## config.mk

```make
export PLATFORM = asap7
export DESIGN_NAME = mojo_spi_uart_bridge_flat
export DESIGN_NICKNAME = d
export VERILOG_FILES = /design/src/rtl/mojo_spi_uart_bridge_if.sv /design/src/rtl/mojo_spi_uart_bridge.sv /design/src/flat_wrapper.sv
export SDC_FILE = /design/constraint.sdc
export NUM_CORES = 1
export LEC_CHECK = 0
export BUFFER_PORTS_ARGS = -buffer_cell BUFx2_ASAP7_75t_R
export CAP_MARGIN = 10
export CORE_UTILIZATION = 40
export CORNER = TC
export CTS_BUF_LIST = BUFx8_ASAP7_75t_R
export CTS_CLUSTER_SIZE = 10
export DETAILED_ROUTE_END_ITERATION = 10
export PLACE_DENSITY = 0.6
export SLEW_MARGIN = 20
export SYNTH_ARGS = -nofsm -noshare
export SYNTH_HDL_FRONTEND = slang
export SYNTH_SLANG_ARGS = --single-unit
```

## constraint.sdc

```tcl
# times in ps, capacitances in fF
create_clock -name clk -period 312 [get_ports clk]
set_input_delay 15.6 -clock clk [delete_from_list [all_inputs] [get_ports clk]]
set_output_delay 15.6 -clock clk [all_outputs]
set_load 2 [all_outputs]
```

## src/rtl/mojo_spi_uart_bridge_if.sv

```systemverilog
`timescale 1ns/1ps
// Board-pin bundle for the SPI/UART bridge: SPI slave pins, UART pins and LEDs.
// Latency: none, wires only.
// Backpressure: none; pins are sampled/driven continuously.
// Ports: sclk/cs/mosi/miso (SPI, mode 0), uart_rx/uart_tx (8N1), led[7:0].
interface mojo_spi_uart_bridge_if;
    logic [7:0] led;
    logic       uart_rx;
    logic       uart_tx;
    logic       mosi;
    logic       miso;
    logic       sclk;
    logic       cs;

    // slave: the bridge itself
    modport slave (
        input  uart_rx, mosi, sclk, cs,
        output led, uart_tx, miso
    );

    // master: the host / board environment driving the bridge
    modport master (
        output uart_rx, mosi, sclk, cs,
        input  led, uart_tx, miso
    );
endinterface

```

## src/rtl/mojo_spi_uart_bridge.sv

```systemverilog
`timescale 1ns/1ps
// SPI slave -> LEDs + UART tx; UART rx -> holding byte returned on MISO next SPI frame.
// Latency: led updates SYNC_STAGES+1 clks after raw 8th sclk rise; UART frame starts 1 clk later.
// Backpressure: none; an SPI byte arriving while the UART transmitter is busy is not sent.
// Ports: clk, rst_n (synchronous, active-high despite the name), bus (slave modport).
module mojo_spi_uart_bridge #(
    parameter int CLKS_PER_BIT = 434,
    parameter int SYNC_STAGES  = 2
) (
    input  logic                  clk,
    input  logic                  rst_n,
    mojo_spi_uart_bridge_if.slave bus
);
    localparam int CNT_W = $clog2(CLKS_PER_BIT);
    localparam logic [CNT_W-1:0] BIT_LAST = CNT_W'(CLKS_PER_BIT - 1);
    localparam logic [CNT_W-1:0] BIT_HALF = CNT_W'(CLKS_PER_BIT / 2 - 1);

    typedef enum logic [1:0] {ST_IDLE, ST_START, ST_DATA, ST_STOP} uart_state_e;

    // input synchronisers, newest sample in bit 0
    logic [SYNC_STAGES-1:0] sclk_sync_q, sclk_sync_d;
    logic [SYNC_STAGES-1:0] cs_sync_q,   cs_sync_d;
    logic [SYNC_STAGES-1:0] mosi_sync_q, mosi_sync_d;
    logic [SYNC_STAGES-1:0] rx_sync_q,   rx_sync_d;
    logic sclk_prev_q, sclk_prev_d;
    logic cs_prev_q,   cs_prev_d;
    logic rx_prev_q,   rx_prev_d;

    // SPI receive / transmit
    logic [7:0] spi_rx_shift_q, spi_rx_shift_d;
    logic [2:0] spi_rx_cnt_q,   spi_rx_cnt_d;
    logic [7:0] led_q,          led_d;
    logic       rx_valid_q,     rx_valid_d;
    logic [7:0] spi_tx_shift_q, spi_tx_shift_d;
    logic [2:0] spi_tx_cnt_q,   spi_tx_cnt_d;

    // UART transmitter
    uart_state_e      tx_state_q, tx_state_d;
    logic [CNT_W-1:0] tx_cnt_q,   tx_cnt_d;
    logic [2:0]       tx_idx_q,   tx_idx_d;
    logic [7:0]       tx_byte_q,  tx_byte_d;
    logic             tx_line_q,  tx_line_d;

    // UART receiver
    uart_state_e      rx_state_q, rx_state_d;
    logic [CNT_W-1:0] rx_cnt_q,   rx_cnt_d;
    logic [2:0]       rx_idx_q,   rx_idx_d;
    logic [7:0]       rx_shift_q, rx_shift_d;
    logic [7:0]       hold_q,     hold_d;

    logic sclk_s, cs_s, mosi_s, rx_s;
    logic sclk_rise, sclk_fall, cs_fall, rx_fall;

    assign sclk_s    = sclk_sync_q[SYNC_STAGES-1];
    assign cs_s      = cs_sync_q[SYNC_STAGES-1];
    assign mosi_s    = mosi_sync_q[SYNC_STAGES-1];
    assign rx_s      = rx_sync_q[SYNC_STAGES-1];
    assign sclk_rise = sclk_s & ~sclk_prev_q;
    assign sclk_fall = ~sclk_s & sclk_prev_q;
    assign cs_fall   = ~cs_s & cs_prev_q;
    assign rx_fall   = ~rx_s & rx_prev_q;

    assign bus.led     = led_q;
    assign bus.uart_tx = tx_line_q;
    assign bus.miso    = cs_s ? 1'b0 : spi_tx_shift_q[7];

    always_comb begin
        sclk_sync_d = {sclk_sync_q[SYNC_STAGES-2:0], bus.sclk};
        cs_sync_d   = {cs_sync_q[SYNC_STAGES-2:0],   bus.cs};
        mosi_sync_d = {mosi_sync_q[SYNC_STAGES-2:0], bus.mosi};
        rx_sync_d   = {rx_sync_q[SYNC_STAGES-2:0],   bus.uart_rx};
        sclk_prev_d = sclk_s;
        cs_prev_d   = cs_s;
        rx_prev_d   = rx_s;

        // SPI receive: holding the count at zero while deselected discards partial bytes
        spi_rx_shift_d = spi_rx_shift_q;
        spi_rx_cnt_d   = spi_rx_cnt_q;
        led_d          = led_q;
        rx_valid_d     = 1'b0;
        if (cs_s || cs_fall) begin
            spi_rx_cnt_d = 3'd0;
        end else if (sclk_rise) begin
            spi_rx_shift_d = {spi_rx_shift_q[6:0], mosi_s};
            if (spi_rx_cnt_q == 3'd7) begin
                led_d        = spi_rx_shift_d;
                rx_valid_d   = 1'b1;
                spi_rx_cnt_d = 3'd0;
            end else begin
                spi_rx_cnt_d = spi_rx_cnt_q + 3'd1;
            end
        end

        // SPI transmit: shift on the falling edge so the host samples on the rising edge
        spi_tx_shift_d = spi_tx_shift_q;
        spi_tx_cnt_d   = spi_tx_cnt_q;
        if (cs_fall) begin
            spi_tx_shift_d = hold_q;
            spi_tx_cnt_d   = 3'd0;
        end else if (!cs_s && sclk_fall) begin
            if (spi_tx_cnt_q == 3'd7) begin
                spi_tx_shift_d = hold_q;
                spi_tx_cnt_d   = 3'd0;
            end else begin
                spi_tx_shift_d = {spi_tx_shift_q[6:0], 1'b0};
                spi_tx_cnt_d   = spi_tx_cnt_q + 3'd1;
            end
        end

        // UART transmitter
        tx_state_d = tx_state_q;
        tx_cnt_d   = tx_cnt_q;
        tx_idx_d   = tx_idx_q;
        tx_byte_d  = tx_byte_q;
        case (tx_state_q)
            ST_IDLE: begin
                if (rx_valid_q) begin
                    tx_byte_d  = led_q;
                    tx_cnt_d   = '0;
                    tx_state_d = ST_START;
                end
            end
            ST_START: begin
                if (tx_cnt_q == BIT_LAST) begin
                    tx_cnt_d   = '0;
                    tx_idx_d   = 3'd0;
                    tx_state_d = ST_DATA;
                end else begin
                    tx_cnt_d = tx_cnt_q + 1'b1;
                end
            end
            ST_DATA: begin
                if (tx_cnt_q == BIT_LAST) begin
                    tx_cnt_d = '0;
                    if (tx_idx_q == 3'd7) begin
                        tx_state_d = ST_STOP;
                    end else begin
                        tx_idx_d = tx_idx_q + 3'd1;
                    end
                end else begin
                    tx_cnt_d = tx_cnt_q + 1'b1;
                end
            end
            default: begin
                if (tx_cnt_q == BIT_LAST) begin
                    tx_cnt_d   = '0;
                    tx_state_d = ST_IDLE;
                end else begin
                    tx_cnt_d = tx_cnt_q + 1'b1;
                end
            end
        endcase

        // line level follows the next state so the output is a clean flop with no extra lag
        case (tx_state_d)
            ST_START: tx_line_d = 1'b0;
            ST_DATA:  tx_line_d = tx_byte_d[tx_idx_d];
            default:  tx_line_d = 1'b1;
        endcase

        // UART receiver: recheck start at mid-bit, then sample every bit period
        rx_state_d = rx_state_q;
        rx_cnt_d   = rx_cnt_q;
        rx_idx_d   = rx_idx_q;
        rx_shift_d = rx_shift_q;
        hold_d     = hold_q;
        case (rx_state_q)
            ST_IDLE: begin
                if (rx_fall) begin
                    rx_cnt_d   = '0;
                    rx_state_d = ST_START;
                end
            end
            ST_START: begin
                if (rx_cnt_q == BIT_HALF) begin
                    rx_cnt_d   = '0;
                    rx_idx_d   = 3'd0;
                    rx_state_d = rx_s ? ST_IDLE : ST_DATA;
                end else begin
                    rx_cnt_d = rx_cnt_q + 1'b1;
                end
            end
            ST_DATA: begin
                if (rx_cnt_q == BIT_LAST) begin
                    rx_cnt_d   = '0;
                    rx_shift_d = {rx_s, rx_shift_q[7:1]};
                    if (rx_idx_q == 3'd7) begin
                        rx_state_d = ST_STOP;
                    end else begin
                        rx_idx_d = rx_idx_q + 3'd1;
                    end
                end else begin
                    rx_cnt_d = rx_cnt_q + 1'b1;
                end
            end
            default: begin
                if (rx_cnt_q == BIT_LAST) begin
                    rx_cnt_d   = '0;
                    rx_state_d = ST_IDLE;
                    if (rx_s) begin
                        hold_d = rx_shift_q;
                    end
                end else begin
                    rx_cnt_d = rx_cnt_q + 1'b1;
                end
            end
        endcase
    end

    always_ff @(posedge clk) begin
        if (rst_n) begin
            sclk_sync_q    <= '0;
            cs_sync_q      <= '1;
            mosi_sync_q    <= '0;
            rx_sync_q      <= '1;
            sclk_prev_q    <= 1'b0;
            cs_prev_q      <= 1'b1;
            rx_prev_q      <= 1'b1;
            spi_rx_shift_q <= 8'h00;
            spi_rx_cnt_q   <= 3'd0;
            led_q          <= 8'h00;
            rx_valid_q     <= 1'b0;
            spi_tx_shift_q <= 8'h00;
            spi_tx_cnt_q   <= 3'd0;
            tx_state_q     <= ST_IDLE;
            tx_cnt_q       <= '0;
            tx_idx_q       <= 3'd0;
            tx_byte_q      <= 8'h00;
            tx_line_q      <= 1'b1;
            rx_state_q     <= ST_IDLE;
            rx_cnt_q       <= '0;
            rx_idx_q       <= 3'd0;
            rx_shift_q     <= 8'h00;
            hold_q         <= 8'h00;
        end else begin
            sclk_sync_q    <= sclk_sync_d;
            cs_sync_q      <= cs_sync_d;
            mosi_sync_q    <= mosi_sync_d;
            rx_sync_q      <= rx_sync_d;
            sclk_prev_q    <= sclk_prev_d;
            cs_prev_q      <= cs_prev_d;
            rx_prev_q      <= rx_prev_d;
            spi_rx_shift_q <= spi_rx_shift_d;
            spi_rx_cnt_q   <= spi_rx_cnt_d;
            led_q          <= led_d;
            rx_valid_q     <= rx_valid_d;
            spi_tx_shift_q <= spi_tx_shift_d;
            spi_tx_cnt_q   <= spi_tx_cnt_d;
            tx_state_q     <= tx_state_d;
            tx_cnt_q       <= tx_cnt_d;
            tx_idx_q       <= tx_idx_d;
            tx_byte_q      <= tx_byte_d;
            tx_line_q      <= tx_line_d;
            rx_state_q     <= rx_state_d;
            rx_cnt_q       <= rx_cnt_d;
            rx_idx_q       <= rx_idx_d;
            rx_shift_q     <= rx_shift_d;
            hold_q         <= hold_d;
        end
    end
endmodule

```

## src/flat_wrapper.sv

```systemverilog
// flat-port wrapper written by rule: the top's interface ports become plain ports
module mojo_spi_uart_bridge_flat 
#(
    parameter int CLKS_PER_BIT = 434,
    parameter int SYNC_STAGES  = 2
)
  (clk, rst_n, bus_uart_rx, bus_mosi, bus_sclk, bus_cs, bus_led, bus_uart_tx, bus_miso);
  mojo_spi_uart_bridge_if bus_i ();
  input  logic clk;
  input  logic rst_n;
  input wire logic [$bits(bus_i.uart_rx)-1:0] bus_uart_rx;
  input wire logic [$bits(bus_i.mosi)-1:0] bus_mosi;
  input wire logic [$bits(bus_i.sclk)-1:0] bus_sclk;
  input wire logic [$bits(bus_i.cs)-1:0] bus_cs;
  output wire logic [$bits(bus_i.led)-1:0] bus_led;
  output wire logic [$bits(bus_i.uart_tx)-1:0] bus_uart_tx;
  output wire logic [$bits(bus_i.miso)-1:0] bus_miso;
  assign bus_i.uart_rx = bus_uart_rx;
  assign bus_i.mosi = bus_mosi;
  assign bus_i.sclk = bus_sclk;
  assign bus_i.cs = bus_cs;
  assign bus_led = bus_i.led;
  assign bus_uart_tx = bus_i.uart_tx;
  assign bus_miso = bus_i.miso;
  mojo_spi_uart_bridge #(.CLKS_PER_BIT(CLKS_PER_BIT), .SYNC_STAGES(SYNC_STAGES)) u_core (.clk(clk), .rst_n(rst_n), .bus(bus_i));
endmodule
```

======== Yosys cells after proc, flatten, opt, wreduce, memory -nomap -nowiden ========
Cells that the tools add are included.
storage, ports and cells
  input bits .............................. 6
  logic and storage cells ................. 118
  flip-flop bits (word level) ............. 94
  bits in writable memories ............... 0
  memories ................................ 0
  output and inout bits ................... 10
  latch bits .............................. 0
  bits in read-only memories .............. 0
cells by class
  multiply operators ...................... 0
  div/mod/pow operators ................... 0
  magnitude comparators ................... 1
  muxes and demuxes ....................... 40
  equal/unequal tests ..................... 19
  add/sub/neg operators ................... 6
  reduce and logical (&&, ||, !) cells .... 18
  bitwise operators ....................... 11
  shifts and indexed selects .............. 0
operator list
  operator                                                                       count
  9-bit two-way mux                                                              6
  8-bit two-way mux                                                              5
  3-bit two-way mux                                                              8
  2-bit two-way mux                                                              11
  9-bit by 1-bit adder with 9-bit output (second input constant)                 2
  9-bit == test (second input constant)                                          2
  9-bit case mux with 2 select lines                                             1
  3-bit by 1-bit adder with 3-bit output (second input constant)                 4
  3-bit == test (second input constant)                                          4
  2-bit case mux with 3 select lines                                             2
  3-bit case mux with 2 select lines                                             2
  2-bit by 1-bit inequality test with 1-bit output (second input constant)       5
  9-bit by 8-bit == test with 1-bit output (second input constant)               1
  1-bit NOT                                                                      7
  2-bit by 1-bit == test with 1-bit output (second input constant)               3
  2-bit == test (second input constant)                                          3
  3-bit AND reduction                                                            2
  3-bit OR reduction                                                             2
  5-bit AND reduction                                                            1
  1-bit bitwise AND                                                              4
  2-bit zero test                                                                2
  3-bit by 4-bit less-than comparator with 1-bit output (second input constant)  1
  2-bit AND reduction                                                            2
  4-bit AND reduction                                                            1
  other kinds (10)                                                               14

======== Logic depth before layout (Yosys ltp) ========
Gate-level depths: netlist of run 1.
  depth in word-level cells ............... 7
  gate-level depth with buffers ........... 8

======== Least setup slack after synthesis of run 1 ========
OpenSTA, ideal clock, no wires.
  kind .................................... register -> register
  start ................................... reg u_core.rx_cnt_q[4]
  end ..................................... reg u_core.hold_q[7]
  data arrival time ....................... 288.8 ps
  stages on the path, launching flop included .. 9
  data required time ...................... 291.9 ps
  clock period less this slack ............ 309.0 ps
  setup slack ............................. 3.0 ps
  cells stage by stage .................... DFFHQNx1 -> INVx1 -> AND4x1 -> NAND3x1 -> OR4x1 -> BUFx3 -> BUFx3 -> NAND2x1 -> OA211x2
on the way
  word-level cells in the longest chain between the ends .. 2
RTL lines
  what                                  RTL line                     source
  start: declaration                    mojo_spi_uart_bridge.sv:46   logic [CNT_W-1:0] rx_cnt_q, rx_cnt_d;
  start signal: assignment              mojo_spi_uart_bridge.sv:255  rx_cnt_q <= rx_cnt_d;
  9-bit == test                         mojo_spi_uart_bridge.sv:197  if (rx_cnt_q == BIT_LAST) begin
  3-bit AND reduction (no source line)  n/a
  end signal: assignment                mojo_spi_uart_bridge.sv:258  hold_q <= hold_d;
  end: declaration                      mojo_spi_uart_bridge.sv:49   logic [7:0] hold_q, hold_d;
Every way passes these cells.
A chain may end at the register's enable or synchronous reset.

======== Final worst setup path of run 1 ========
  start ................................... reg u_core.tx_cnt_q[5]
  end ..................................... reg u_core.tx_line_q (netlist: u_core.bus.uart_tx)
on the way
  word-level cells in the longest chain between the ends .. 6
  elaborated cells on any way between the ends .. 13
  those cells by class .................... 3 x eq/ne; 10 x mux
RTL lines
  what                                       RTL line                                                                               source
  start: declaration                         mojo_spi_uart_bridge.sv:39                                                             logic [CNT_W-1:0] tx_cnt_q, tx_cnt_d;
  start signal: assignment                   mojo_spi_uart_bridge.sv:250                                                            tx_cnt_q <= tx_cnt_d;
  9-bit == test (*)                          mojo_spi_uart_bridge.sv:124, mojo_spi_uart_bridge.sv:133, mojo_spi_uart_bridge.sv:145
  3-bit two-way mux (on tied branches)       mojo_spi_uart_bridge.sv:133, mojo_spi_uart_bridge.sv:124
  3-bit case mux with 2 select lines         mojo_spi_uart_bridge.sv:115                                                            case (tx_state_q)
  1-bit binary-select mux with 3-bit select  mojo_spi_uart_bridge.sv:157                                                            ST_DATA: tx_line_d = tx_byte_d[tx_idx_d];
  1-bit two-way mux (not written as such)    mojo_spi_uart_bridge.sv:157
  1-bit case mux with 2 select lines (*)     mojo_spi_uart_bridge.sv:155                                                            case (tx_state_d)
  end signal: assignment                     mojo_spi_uart_bridge.sv:253                                                            tx_line_q <= tx_line_d;
  end: declaration                           mojo_spi_uart_bridge.sv:42                                                             logic tx_line_q, tx_line_d;
Mark *: on every way between the ends. The rest lies on a longest branch, timed or not. The select of a mux whose other input is x is not followed.

==> flow_metrics.py, run 1 <==
metrics = {
    "run_status": {
        "outcome": "completed",
    },
    "cts": {
        "clk_pin_slew_worst_paths_ps": 19,
        "clock-sinks": 94,
        "cts-buffers-inserted": 9,
        "clkLatencyLatePin_ps": 56,
        "root_buffer": "BUFx8",
        "clockBufferDepth": 2,
        "cts_tree": "built",
        "h-tree-depth": 3,
    },
    "yosys": {
        "avgSynthCellArea_um2": 0.135,
        "synth_area_um2": 64.5,
        "synth-warning-count": 1,
        "yosys_register_bits": 94,
        "synthTopCellsByArea": "DFFHQNx1, OA211x2, NAND2x1, INVx1, AND2x2",
        "synthArstFlopShare_pct": 0,
        "ys_seq_area_share_pct": 42.5,
        "synthCells": 479,
        "synthDominantCellAreaShare_pct": 42.5,
        "yosysTopAreaCell": "DFFHQNx1",
        "synth_flop_cell": "DFFHQNx1",
        "synthDistinctLibCells": 35,
        "synth.net_count": 485,
    },
    "hold_path": {
        "min_path_type": "in2reg",
    },
    "timing": {
        "rsz0062_at_grt": "false",
        "worst_slew_pin_slew_ps": 144,
        "slew_headroom_pct": 55.1,
        "max_freq_ghz": 3.30,
        "setup_tns_ps": 0,
        "setup_viol": 0,
        "skew_ps": 3.82,
        "fin_crit_ps": 303,
        "timing_hold_violations_final": 0,
        "period_share_pct": 97.0,
        "drv_slew": 0,
    },
    "die": {
        "die_h_um": 14.7,
        "dieArea_um2": 216,
        "row_count": 46,
        "die_w_um": 14.7,
        "pin_count": 16,
        "core_area_um2": 157,
        "start_util_pct": 41.1,
    },
    "route": {
        "wl_m3_um": 524,
        "wirelength_mm": 1.02,
        "vias_per_cell": 6.80,
        "wl_per_cell_um": 1.68,
        "wl_m2_um": 426,
        "detail-route-antenna-nets": 0,
        "drt_pass1_iterations": 4,
        "wl_m4_um": 58,
        "num_vias": 4146,
        "drtIter0Drc": 94,
        "route.detailed.drc": 0,
    },
    "setup_path": {
        "endpoint_kind": "flip-flop",
        "arrival_ps": 355,
        "worstPathRequired_ps": 364,
        "crit_fanout": 8,
        "setup.worst_path.class": "reg2reg",
        "start_kind": "flip-flop",
    },
    "final_layout": {
        "final-seq-area_um2": 27.4,
        "final_nets": 519,
        "finalNonFillerCells": 610,
        "diodes": 0,
        "area_growth_syn_to_layout_pct": 10.8,
        "drive_above_1_share_pct": 35.3,
        "multi_input_area_um2": 32.7,
        "fill_cells": 792,
    },
    "place": {
        "dp.final_hpwl_um": 726,
        "numPortBuffers": 15,
        "place.gp.congestion": 0.555,
        "dp_cells": 585,
    },
    "global_routing": {
        "grt_pass1_vias": 3955,
        "grt_start_max_net_pins": 33,
        "grt_pass1_wl_mm": 1.77,
        "overflow": 0,
        "track_usage_pct": 6.18,
    },
    "power_and_ir_drop": {
        "power.density_nw_per_um2": 9530,
        "p_leak_nw": 68.2,
        "max-vdd-ir-drop_mv": 3.19,
    },
    "job": {
        "drv_cap": 0,
    },
}
==> worst max-delay path: stages (launching register included) <==
cell and delay [ps]:
DFFHQNx1 60, OR2x2 29, OR5x2 69, OR4x1 49, AO22x1 30, OA33x2 40, AO31x2 21
==> Yosys cell counts (7+ instances only) <==
| master | number |
|---|---|
| AND2x2 | 25 |
| AND3x1 | 22 |
| AO21x1 | 7 |
| AOI211x1 | 11 |
| AOI21x1 | 14 |
| BUFx2 | 18 |
| DFFHQNx1 | 94 |
| INVx1 | 56 |
| NAND2x1 | 53 |
| NOR2x1 | 12 |
| OA211x2 | 43 |
| OA21x2 | 19 |
| OAI21x1 | 8 |
| OR2x2 | 16 |
| OR3x1 | 19 |
| OR4x1 | 12 |
==> through the flow <==
step	setup WS, ps	utilization [%]	hold WS [ps]	total power, mW	area [µm²]
floorplan	3.04	-	21.6	0.435	64.5
global placement	9.16	43.6	38.2	0.443	68.5
detailed placement	6.14	43.6	38.3	0.443	68.5
CTS	2.08	45.5	9.28	0.689	71.4
global route	2.85	45.6	8.98	0.702	71.5
finish	9.31	45.6	11.5	0.681	71.5
==> power breakdown <==
part | leakage, nW | total (mW) | switching, mW | internal, mW
registers | 20.6 | 0.371 | 0.00516 | 0.366
logic | 44.6 | 0.0608 | 0.0339 | 0.0269
clock network | 3.05 | 0.249 | 0.130 | 0.119
total | 68.2 | 0.681 | 0.169 | 0.512
==> cell families (layout without fill, tap and decap cells) <==
kind of cell	count (synthesis)	in the layout	synth area share (%)
AOI/OAI and AO/OA	121	121	24.1
buffers and inverters	82	121	6.96
xor gates and xnor gates	7	7	1.74
and+or+nand+nor	175	175	24.8
DFF	94	94	42.5
==> path summary, 6_finish.rpt <==
check                           cells after the start           startpoint  slack [ps]                     to
worst max-delay path                                6   u_core.tx_cnt_q[5]           9     u_core.bus.uart_tx
worst max register to register                      6   u_core.tx_cnt_q[5]           9     u_core.bus.uart_tx
worst min register to register                      1  u_core.rx_sync_q[0]          46    u_core.rx_sync_q[1]
worst min-delay path                                4             bus_mosi          11  u_core.mosi_sync_q[0]
==> timing repair <==
action | CTS | global route
hold buffers | 8 | 0
setup endpoints to repair | 0 | 1
gates resized for setup | 0 | 1
hold endpoints to repair | 4 | 0
setup buffers | 0 | 1
==> metal layers <==
metal / part of all wire (%) / track usage, % / vias to the layer above
M7: 0 / 0 / -
M4: 5.7 / 2.44 / 18
M2: 42 / 13.6 / 2275
M1: - / - / 1735
M6: 0 / 0 / 0
M3: 51 / 12.6 / 118
M5: 1.4 / 1.36 / 0
==> flip-flops by register name, summed over array words and instances, names as in the netlist, 3 cells and up <==
| register | cells |
|---|---|
| u_core.bus.led | 8 |
| u_core.spi_tx_cnt_q | 3 |
| u_core.tx_idx_q | 3 |
| u_core.spi_rx_shift_q | 7 |
| u_core.spi_tx_shift_q | 8 |
| u_core.rx_cnt_q | 9 |
| u_core.hold_q | 8 |
| u_core.tx_byte_q | 8 |
| u_core.rx_idx_q | 3 |
| u_core.rx_shift_q | 8 |
| u_core.tx_cnt_q | 9 |
| u_core.spi_rx_cnt_q | 3 |
==> placed cells by master (no fill, tap or decap), types with 8 or more instances in the layout <==
cell	Yosys	routed
NOR2x1	12	12
OA21x2	19	19
INVx1	56	56
OR4x1	12	12
BUFx3	6	24
AOI211x1	11	11
BUFx2	18	23
AND3x1	22	22
NAND2x1	53	53
AOI21x1	14	14
AND2x2	25	25
OAI21x1	8	8
BUFx8	0	10
DFFHQNx1	94	94
OR2x2	16	16
OA211x2	43	43
OR3x1	19	19
==> layout make-up <==
type,count,area share (%)
inverters,57,3.51
multi-input cells,303,45.7
clock inverters,6,0.775
repair buffers,48,5.49
well taps,92,3.75
clock buffers,10,2.45
flip-flops and latches,94,38.3
Power figures use the tool's default switching activity.
==> run 2, diff against run 1 <==
CORE_UTILIZATION = 35   (was 40)
PLACE_DENSITY = default   (was 0.6)
PLACE_DENSITY_LB_ADDON = 0.12   (was default)
RECOVER_POWER = 100   (was default)
==> run 2 against run 1 <==
Compared with the run above: clock-buffer cell count unchanged; register-to-register slack about the same; die area increased by 12%; combinational power about the same; sequential share of layout area hardly changed; non-clock buffer count shrank 1; clock power increased by 3%; largest cell class unchanged; largest power group unchanged.
==> flow_metrics.py, run 2 (same netlist as run 1, synthesis figures left out) <==
metrics = {
    "global_routing": {
        "grt_start_max_net_pins": 33,
        "overflow": 0,
        "grt_pass1_vias": 4029,
        "track_usage_pct": 5.71,
        "grt_pass1_wl_mm": 1.84,
    },
    "cts": {
        "clock-sinks": 94,
        "cts_tree": "built",
        "root_buffer": "BUFx8",
        "cts-buffers-inserted": 9,
        "postCtsSetupBuffers": 0,
        "clockBufferDepth": 2,
        "h-tree-depth": 3,
        "clkLatencyLatePin_ps": 56,
        "clk_pin_slew_worst_paths_ps": 19,
    },
    "timing": {
        "worst_slew_pin_slew_ps": 182,
        "slew_headroom_pct": 43.2,
        "skew_ps": 3.82,
        "fin_crit_ps": 304,
        "period_share_pct": 97.4,
        "setup_tns_ps": 0,
        "finalWorstSetupSlack_ps": 8.18,
        "timing_hold_violations_final": 0,
        "drv_slew": 0,
        "max_freq_ghz": 3.29,
        "setup_viol": 0,
        "rsz0062_at_grt": "false",
    },
    "route": {
        "wl_m4_um": 51,
        "detail-route-antenna-nets": 0,
        "wl_m2_um": 473,
        "drtIter0Drc": 137,
        "route.detailed.drc": 0,
        "wl_m3_um": 543,
        "num_vias": 4145,
        "wl_per_cell_um": 1.78,
        "vias_per_cell": 6.74,
        "drt_pass1_iterations": 3,
        "wirelength_mm": 1.09,
    },
    "place": {
        "numPortBuffers": 15,
        "dp_slack_ps": 13.5,
        "dp.final_hpwl_um": 760,
        "place.gp.congestion": 0.519,
    },
    "die": {
        "core_area_um2": 179,
        "die_w_um": 15.6,
        "row_count": 49,
        "die_h_um": 15.6,
        "pin_count": 16,
        "start_util_pct": 36.1,
        "dieArea_um2": 243,
    },
    "power_and_ir_drop": {
        "p_leak_nw": 67.2,
        "max-vdd-ir-drop_mv": 2.93,
        "power.density_nw_per_um2": 9600,
    },
    "final_layout": {
        "fill_cells": 876,
        "final-seq-area_um2": 27.4,
        "layout_commonest_cell": "DFFHQNx1",
        "reg.largest.list": "u_core.rx_cnt_q (9), u_core.tx_cnt_q (9)",
        "diodes": 0,
        "final_nets": 518,
        "multi_input_area_um2": 32.7,
        "area_growth_syn_to_layout_pct": 10.9,
        "final_cell_mix": "DFFHQNx1, INVx1, NAND2x1",
        "drive_above_1_share_pct": 35.0,
    },
    "setup_path": {
        "arrival_ps": 356,
        "start_kind": "flip-flop",
        "path_cells": "OR2x2 > OR5x1 > OR4x1 > AO22x1 > OA33x2 > AO31x2",
        "critPathBufInv": 0,
        "endpoint_kind": "flip-flop",
        "slowest_delay_ps": 67,
        "cpMaxStageDelayCell": "OR5x1",
        "crit_fanout": 7,
        "cp_top_family": "simple AND/OR/NAND/NOR gates",
        "setup.worst_path.class": "reg2reg",
        "worstPathRequired_ps": 364,
    },
    "run_status": {
        "outcome": "completed",
    },
    "hold_path": {
        "min_path_type": "in2reg",
    },
    "job": {
        "drv_cap": 0,
    },
}
## run 2: cell count changes in the layout (fill, tap and decap cells not counted), sizes merged
cell / previous run / this run
CKINVDC: 0 / 1
BUF: 58 / 57
INV: 63 / 62
## run 2: final cells by class
| type | instances | share of cell area, % |
|---|---|---|
| clock buffers | 10 | 2.44 |
| clock inverters | 6 | 1.08 |
| inverters | 57 | 3.50 |
| multi-input cells | 303 | 45.6 |
| flip-flops and latches | 94 | 38.3 |
| well taps | 98 | 3.99 |
| repair buffers | 47 | 5.05 |
## run 2: repair_timing
item | in CTS | in global routing
gates resized for setup | 0 | 1
hold buffers | 8 | 0
hold endpoints to repair | 4 | 0
endpoints found under the setup margin | 0 | 1
## run 2: final timing paths
| check | start | end | slack [ps] | depth (start not counted) |
|---|---|---|---|---|
| hold reg to reg | u_core.mosi_sync_q[0] | u_core.mosi_sync_q[1] | 46 | 1 |
| setup reg to reg | u_core.tx_cnt_q[5] | u_core.bus.uart_tx | 8 | 6 |
| hold / removal | bus_sclk | u_core.sclk_sync_q[0] | 12 | 4 |
| setup / recovery | u_core.tx_cnt_q[5] | u_core.bus.uart_tx | 8 | 6 |
## run 2: power by group
group | leakage [nW] | internal [mW] | switching [mW] | total (mW)
logic | 43.5 | 0.0264 | 0.0345 | 0.0609
registers | 20.6 | 0.365 | 0.00496 | 0.370
clock network | 3.05 | 0.120 | 0.136 | 0.256
total | 67.2 | 0.512 | 0.176 | 0.687
## run 2: per-layer routing
layer  global-route usage, %  up-vias  part of all wire, %
M3                      11.5      113                   50
M4                      1.48       20                  4.7
M1                         -     1733                    -
M6                         0        0                    0
M2                      12.9     2279                   43
M5                      1.92        0                  2.2
M7                         0        -                    0
## run 2: stage by stage
step | power [mW] | utilization [%] | instances | instance area (µm²) | hold slack, ps
CTS | 0.694 | 40.2 | 615 | 71.8 | 9.88
finish | 0.687 | 40.1 | 615 | 71.6 | 12.1
global placement | 0.444 | 38.4 | 591 | 68.7 | 38.3
global route | 0.706 | 40.1 | 615 | 71.6 | 10.8
detailed placement | 0.444 | 38.4 | 591 | 68.7 | 38.5
floorplan | 0.435 | - | 479 | 64.5 | 21.6
## run 2: worst min-delay path, stage by stage
cell and delay, ps:
BUFx2 15, BUFx2 17, BUFx2 17, AND2x2 17
